<file path="src/rtl/bus_arbiter.sv">
// bus_arbiter: two-master, one-slave arbiter in front of a single-port RAM.
// Ownership is held in a registered three-state FSM (IDLE/OWN0/OWN1).
// Ties are broken by the "last owner" register. A hold counter stops one
// master from owning the bus for more than MAX_HOLD cycles while the other waits.
//
// Handshake: a master raises mN_req and keeps its addr/wdata/wen stable.
// A transfer is accepted in every cycle where mN_req && mN_gnt.
// Only accepted transfers drive s_wen; otherwise it stays 0.
// An accepted read (wen == 0) returns data one cycle later on
// mN_rdata, qualified by mN_rvalid. There is no backpressure on the
// read-response path.
module bus_arbiter #(
  parameter int unsigned MAX_HOLD = 8,
  parameter int unsigned AW       = 32
) (
  input  logic                        clk,
  input  logic                        rst,
  input  logic                        m0_req,
  input  logic                        m1_req,
  input  logic [AW-1:0]               m0_addr,
  input  logic [AW-1:0]               m1_addr,
  input  logic [31:0]                 m0_wdata,
  input  logic [31:0]                 m1_wdata,
  input  logic [3:0]                  m0_wen,
  input  logic [3:0]                  m1_wen,
  output logic                        m0_gnt,
  output logic                        m1_gnt,
  output logic [31:0]                 m0_rdata,
  output logic [31:0]                 m1_rdata,
  output logic                        m0_rvalid,
  output logic                        m1_rvalid,
  output logic [AW-1:0]               s_addr,
  output logic [31:0]                 s_wdata,
  output logic [3:0]                  s_wen,
  input  logic [31:0]                 s_rdata,
  output logic [1:0]                  o_dbg_state,
  output logic                        o_dbg_last,
  output logic [$clog2(MAX_HOLD):0]   o_dbg_hold_cnt
);

  localparam int unsigned HCW = $clog2(MAX_HOLD) + 1;
  localparam logic [HCW-1:0] HOLD_LAST = HCW'(MAX_HOLD - 1);

  typedef enum logic [1:0] {
    IDLE = 2'd0,
    OWN0 = 2'd1,
    OWN1 = 2'd2
  } state_t;

  state_t         r_state;
  state_t         w_nxt_state;
  logic [HCW-1:0] r_hold;
  logic [HCW-1:0] w_nxt_hold;
  logic           r_last;
  logic           r_gnt0;
  logic           r_gnt1;
  logic           r_rd_pend0;
  logic           r_rd_pend1;

  // Next-state and hold-counter decision from the current owner and both requests
  always_comb begin
    w_nxt_state = r_state;
    w_nxt_hold  = r_hold;
    case (r_state)
      IDLE: begin
        if (m0_req && m1_req)  w_nxt_state = r_last ? OWN0 : OWN1;
        else if (m0_req)       w_nxt_state = OWN0;
        else if (m1_req)       w_nxt_state = OWN1;
      end
      OWN0: begin
        if (!m0_req)                 w_nxt_state = m1_req ? OWN1 : IDLE;
        else if (!m1_req)            w_nxt_hold  = '0;
        else if (r_hold == HOLD_LAST) w_nxt_state = OWN1;
        else                         w_nxt_hold  = r_hold + 1'b1;
      end
      OWN1: begin
        if (!m1_req)                 w_nxt_state = m0_req ? OWN0 : IDLE;
        else if (!m0_req)            w_nxt_hold  = '0;
        else if (r_hold == HOLD_LAST) w_nxt_state = OWN0;
        else                         w_nxt_hold  = r_hold + 1'b1;
      end
      default: w_nxt_state = IDLE;
    endcase
    // Every ownership change starts a fresh hold window
    if (w_nxt_state != r_state) w_nxt_hold = '0;
  end

  // Arbitration FSM with registered grants and last-owner tracking
  always_ff @(posedge clk or posedge rst) begin
    if (rst) begin
      r_state <= IDLE;
      r_hold  <= '0;
      r_last  <= 1'b1;
      r_gnt0  <= 1'b0;
      r_gnt1  <= 1'b0;
    end else begin
      r_state <= w_nxt_state;
      r_hold  <= w_nxt_hold;
      r_gnt0  <= (w_nxt_state == OWN0);
      r_gnt1  <= (w_nxt_state == OWN1);
      if (w_nxt_state != r_state && w_nxt_state != IDLE)
        r_last <= (w_nxt_state == OWN1);
    end
  end

  // Remember which master had a read accepted so the response is routed back to it
  always_ff @(posedge clk or posedge rst) begin
    if (rst) begin
      r_rd_pend0 <= 1'b0;
      r_rd_pend1 <= 1'b0;
    end else begin
      r_rd_pend0 <= r_gnt0 && m0_req && (m0_wen == 4'd0);
      r_rd_pend1 <= r_gnt1 && m1_req && (m1_wen == 4'd0);
    end
  end

  // Slave-side mux: only the owner reaches the RAM, and wen only while it requests
  always_comb begin
    s_addr  = '0;
    s_wdata = '0;
    s_wen   = '0;
    if (r_gnt0) begin
      s_addr  = m0_addr;
      s_wdata = m0_wdata;
      s_wen   = m0_req ? m0_wen : 4'd0;
    end else if (r_gnt1) begin
      s_addr  = m1_addr;
      s_wdata = m1_wdata;
      s_wen   = m1_req ? m1_wen : 4'd0;
    end
  end

  assign m0_gnt    = r_gnt0;
  assign m1_gnt    = r_gnt1;
  assign m0_rvalid = r_rd_pend0;
  assign m1_rvalid = r_rd_pend1;
  assign m0_rdata  = r_rd_pend0 ? s_rdata : 32'd0;
  assign m1_rdata  = r_rd_pend1 ? s_rdata : 32'd0;

  assign o_dbg_state    = r_state;
  assign o_dbg_last     = r_last;
  assign o_dbg_hold_cnt = r_hold;

endmodule

</file>
<file path="config.mk">
export PLATFORM = ihp-sg13g2
export DESIGN_NAME = bus_arbiter
export DESIGN_NICKNAME = d
export VERILOG_FILES = /design/src/rtl/bus_arbiter.sv
export SDC_FILE = /design/constraint.sdc
export NUM_CORES = 1
export LEC_CHECK = 0
export BUFFER_PORTS_ARGS = -buffer_cell sg13g2_buf_2
export CAP_MARGIN = 20
export CORE_UTILIZATION = 33
export DETAILED_ROUTE_END_ITERATION = 12
export GPL_TIMING_DRIVEN = 1
export PLACE_DENSITY = 0.88
export SYNTH_ARGS = -nofsm -noshare
export SYNTH_HDL_FRONTEND = slang
export SYNTH_SLANG_ARGS = --single-unit
</file>
<file path="constraint.sdc">
create_clock -name clk -period 1.6 [get_ports clk]
set_input_delay 0.48 -clock clk [delete_from_list [all_inputs] [get_ports clk]]
set_output_delay 0.48 -clock clk [all_outputs]
set_load 0.01 [all_outputs]
</file>
==> results.cfg, run 1 <==
[synthesis]
yosys.area.top_type = a22oi_1
synth-seq-area-share = 0.151
syn_inst = 285
syn_area_per_cell_sq_um = 10.3
yosysTopAreaCellShare = 0.237
ys_warn_count = 1
ys_seq_elements = 9
synthTopCellsByArea = a22oi_1, and2_1, dfrbpq_1, inv_1, buf_8
syn_area_sq_um = 2930
synth_fp_nets = 457
synth_cell_type_count = 23

[sta]
skew_ns = 0.00191
fin_crit_sh = 0.965
drv_fanout = 0
hold_slack_ns = 0.329
drv_slew = 0
fmax_mhz = 648
setup_tns_ns = 0
tightest_slew_ns = 0.355
hold_violations = 0
period_needed_ns = 1.54
max_slew_margin = 0.859
rsz0062_at_grt = yes
finalSetupViolations = 0

[power_and_ir_drop]
p_int_w = 0.000784
p_leak_nw = 222
swShare = 0.377
powerDensity_nw_per_um2 = 218
power_w = 0.00126
p_sw_w = 0.000475
pwr-share-clk = 0.095
max-vdd-ir-drop_mv = 4.42
comb_power_share = 0.627
seqPwrFrac = 0.278

[floorplanning]
fp-row-count = 24
pin_count = 315
n_tap_cell = 0
die_y_microns = 129
die_area_sq_um = 16700
start_util = 0.345
coreArea_sq_um = 8490
die_w_microns = 129

[worst_setup_path]
slowest_delay_ns = 0.22
slowest_stage = dfrbpq_2
r2r_slack_ns = 0.45
crit_arrival_ns = 1.06
critPathMostFrequentCell = buf_2
crit_fanout = 8
crit_type = reg -> out
path_cells = nor2b_2 > buf_2 > buf_1 > buf_4 > a22oi_1 > inv_1 > buf_2
cp-start-kind = register
end_kind = output port
critical_path_required_ns = 1.12

[drt]
drtIter0Drc = 271
drt-pass1-iter-count = 5
dr_total_vias = 3161
via_per_inst = 5.17
drc = 0
wirelength_microns = 17000
drtAntennaViolNets = 0
wire_per_inst_microns = 27.8

[global_routing]
grt_pass1_wl_microns = 23100
grt_max_degree = 9
grt_use_total = 0.129
grt_pass1_vias = 2977
antenna_found_initial = 0
grt_overflow = 0

[finish]
final_common_cell = buf_2
final_area_sq_um = 5790
utilization = 0.682
nFillCells = 431
fin_nets = 784
diodes = 0
final_cell_mix = buf_2, inv_1, and2_1
drive_gt1_frac = 0.543
area_growth_pct = 97.8

[worst_hold_path]
worstHoldPathType = reg -> reg

[clocking]
clkSlewWorstSetupHoldPaths_ns = 0.04
clock_sinks = 9
clockBufferDepth = 2
cts_buffers = 3
clk_latency_ns = 0.16
postCtsSetupBuffers = 0
cts_tree = built
cts_root_buffer = buf_4
htree_levels = 1

[place]
dp_hpwl_microns = 15400
gp_congestion = 0.738
place_area_sq_um = 5710
portBuffers = 314

[run_status]
status = completed

[job]
cap_violations = 0
## critical path: cells and delay by family (launching register included)
family,cells,cell delay (ns)
AND/OR/NAND/NOR,1,0.14
AO/OA/AOI/OAI,1,0.07
flip-flops,1,0.22
buffers and inverters,5,0.47
## registers in the layout (all words and copies together) (netlist names)
signal,flops
o_dbg_state,1
m0_rvalid,1
m1_rvalid,1
o_dbg_last,1
m1_gnt,1
o_dbg_hold_cnt,4
## synth_stat cells (all sizes together)
cell type,instances
o21ai,8
a22oi,64
nor2,1
nor4,5
nand3b,1
nand2b,3
a21oi,3
buf,28
and3,2
or2,1
a221oi,3
dfrbpq,9
xor2,2
nand2,9
nand3,7
xnor2,1
and2,67
inv,69
nor2b,2
## kinds of logic (layout without fill, tap and decap cells)
group	count (synthesis)	after routing	share of synthesized area
xor gates and xnor gates	3	3	0.0149
buffers and inverters	97	423	0.241
AOI/OAI and AO/OA	78	78	0.286
and+or+nand+nor	98	98	0.307
DFF	9	9	0.151
## per-layer routing
layer | GRT usage | vias up | wire length, microns
Metal5 | 0 | - | 0
Metal4 | 0.00172 | 0 | 833
Metal3 | 0.221 | 156 | 8540
Metal2 | 0.303 | 1411 | 7630
Metal1 | - | 1594 | -
## path summary, 6_finish.rpt
kind / start / to / cells after the start
min in group asynchronous: rst / m0_rvalid$_DFF_PP0_ / 2
max reg2reg: m1_gnt$_DFF_PP0_ / o_dbg_hold_cnt[1]$_DFFE_PP0P_ / 5
min reg2reg: o_dbg_hold_cnt[3]$_DFFE_PP0P_ / o_dbg_hold_cnt[3]$_DFFE_PP0P_ / 2
max: m1_gnt$_DFF_PP0_ / s_wdata[6] / 7
min: o_dbg_hold_cnt[3]$_DFFE_PP0P_ / o_dbg_hold_cnt[3]$_DFFE_PP0P_ / 2
max in group asynchronous: rst / o_dbg_hold_cnt[1]$_DFFE_PP0P_ / 3
## power groups by stage
stage               clock [W]  sequential (W)  combinational [W]
floorplan                   0        0.000348           0.000383
global placement            0        0.000349           0.000743
detailed placement          0        0.000351           0.000766
CTS                  0.000121        0.000348           0.000775
global route         0.000130        0.000353           0.000851
finish               0.000119        0.000350           0.000790
## repair_timing
action / CTS / global route
hold buffers: 0 / 0
hold endpoints to repair: 0 / 0
endpoints found under the setup margin: 44 / 50
gates cloned: 0 / 0
gates resized for setup: 7 / 6
## metrics by stage
stage          cells  worst slack, ns
6_report         611           0.0560
5_1_grt          611          -0.0136
4_1_cts          611          0.00829
3_5_place_dp     607           0.0812
3_3_place_gp     606            0.151
2_1_floorplan    285            0.272
## cell type report
cell class / instances / area (sq um) / area share
Timing Repair Buffer: 350 / 3130 / 0.541
Sequential cell: 9 / 445 / 0.0768
Clock inverter: 1 / 5.44 / 0.000940
Inverter: 69 / 376 / 0.0649
Clock buffer: 3 / 43.5 / 0.00752
Multi-Input combinational cell: 179 / 1790 / 0.308
Power figures use the tool's default switching activity.
==> run 2: changes to the inputs <==
--- a/config.mk
+++ b/config.mk
@@ -9,8 +9,9 @@
 export CAP_MARGIN = 20
 export CORE_UTILIZATION = 33
 export DETAILED_ROUTE_END_ITERATION = 12
-export GPL_TIMING_DRIVEN = 1
+export GPL_TIMING_DRIVEN = 0
 export PLACE_DENSITY = 0.88
+export SKIP_CTS_REPAIR_TIMING = 1
 export SYNTH_ARGS = -nofsm -noshare
 export SYNTH_HDL_FRONTEND = slang
 export SYNTH_SLANG_ARGS = --single-unit
==> constraint.sdc (replaced) <==
create_clock -name clk -period 1.6 [get_ports clk]
set_input_delay 0.48 -clock clk [delete_from_list [all_inputs] [get_ports clk]]
set_output_delay 0.48 -clock clk [all_outputs]
set_load 0.1 [all_outputs]
==> run 2 against run 1 <==
- the run now ends with negative setup slack unresolved
- global-route usage up 0.84 points
- flip-flop and latch count unchanged
- clock skew up 0.0010 ns
- count of clock-buffer cells in the layout unchanged
- via count up 27%
- fmax down 7.5%
- die area unchanged
- first-iteration DRC count up 110%
- largest power group unchanged
- highest routed layer is now Metal5
==> results.cfg, run 2 (synthesis gave the netlist of run 1 again) <==
[sta]
tightest_slew_ns = 0.387
hold_slack_ns = 0.344
fmax_mhz = 599
hold_violations = 0
setup_tns_ns = -0.167
drv_fanout = 0
skew_ns = 0.00294
drv_slew = 0
max_slew_margin = 0.846
finalSetupViolations = 9
fin_ws_ns = -0.0693
fin_crit_sh = 1.04
rsz0062_at_grt = yes
period_needed_ns = 1.67

[floorplanning]
pin_count = 315
fp-row-count = 24
start_util = 0.345
coreArea_sq_um = 8490
die_y_microns = 129
die_area_sq_um = 16700
n_tap_cell = 0
die_w_microns = 129

[worst_setup_path]
crit_arrival_ns = 1.19
cp-start-kind = register
end_kind = output port
crit_fanout = 8
r2r_slack_ns = 0.38
r2r-start = o_dbg_state[0]$_DFF_PP0_
startpoint = m1_gnt$_DFF_PP0_
critical_path_required_ns = 1.12
crit_type = reg -> out

[run_status]
violations = negative setup slack
status = complete, but fails checks

[clocking]
cts_buffers = 3
clk_latency_ns = 0.17
cts_root_buffer = buf_4
clockBufferDepth = 2
htree_levels = 1
clock_sinks = 9
cts_tree = built
clkSlewWorstSetupHoldPaths_ns = 0.04

[worst_hold_path]
worstHoldPathType = reg -> reg
min-delay-start = o_dbg_hold_cnt[3]$_DFFE_PP0P_

[power_and_ir_drop]
p_leak_nw = 175
powerDensity_nw_per_um2 = 373
max-vdd-ir-drop_mv = 6.20

[finish]
diodes = 0
drive_gt1_frac = 0.743
final_cells = 637
largest_reg_flops = 4
area_growth_pct = 169
fin_nets = 810
final_cell_mix = buf_2, a22oi_1, buf_4
final_common_cell = buf_2

[place]
dp_hpwl_microns = 17100
gp_congestion = 0.667
pre_cts_slack_ns = -0.371
placed_cells = 623
portBuffers = 314

[global_routing]
grt_pass1_vias = 3071
antenna_found_initial = 0
grt_pass1_wl_microns = 24700
grt_max_degree = 9
grt_use_total = 0.137
grt_overflow = 0

[drt]
wl_metal2_microns = 12400
wire_per_inst_microns = 38.7
drc = 0
dr_total_vias = 4030
dr_wl_metal4_microns = 2830
routed-wl-metal3_microns = 9390
drt-pass1-iter-count = 5
drtIter0Drc = 560
drtAntennaViolNets = 0
wirelength_microns = 24600
via_per_inst = 6.33

[job]
cap_violations = 0
==> run 2: power by group <==
group          switching (W)  total [W]  internal [W]
clock              0.0000560   0.000127     0.0000707
sequential         0.0000189   0.000349      0.000330
combinational        0.00154    0.00246      0.000921
total                0.00161    0.00293       0.00132
==> run 2: worst paths after layout <==
path / end / cells after the start
min: o_dbg_hold_cnt[3]$_DFFE_PP0P_ / 2
max reg2reg: o_dbg_state[0]$_DFF_PP0_ / 7
min in group asynchronous: o_dbg_state[0]$_DFF_PP0_ / 2
max: s_wen[1] / 6
min reg2reg: o_dbg_hold_cnt[3]$_DFFE_PP0P_ / 2
max in group asynchronous: o_dbg_hold_cnt[3]$_DFFE_PP0P_ / 3
==> run 2: metrics by stage <==
stage,instance area (sq um),power (W),utilization
finish,7870,0.00293,0.927
global route,7870,0.00300,0.927
CTS,6260,0.00230,0.737
detailed placement,6210,0.00218,0.731
global placement,6040,0.00212,0.711
floorplan,3190,0.00170,-
==> run 2: metal layers <==
| metal | share of wire | global-route usage | vias to the layer above |
|---|---|---|---|
| Metal5 | 0.00049 | 0 | - |
| Metal4 | 0.11 | 0.00402 | 6 |
| Metal3 | 0.38 | 0.208 | 380 |
| Metal2 | 0.50 | 0.356 | 1993 |
| Metal1 | - | - | 1651 |
==> run 2: layout make-up <==
class / instances / area [sq um]
buffer: 26 / 397
timing repair buffer: 350 / 4600
clock buffer: 3 / 43.5
clock inverter: 1 / 5.44
multi-input combinational: 179 / 1890
fill: 220 / 622
inverter: 69 / 484
sequential: 9 / 445
==> run 2: worst max-delay path: stages, from the launching register on <==
cell,delay (ns)
dfrbpq_2,0.20
buf_1,0.11
buf_2,0.11
buf_4,0.11
nand3_1,0.11
o21ai_1,0.16
buf_4,0.21
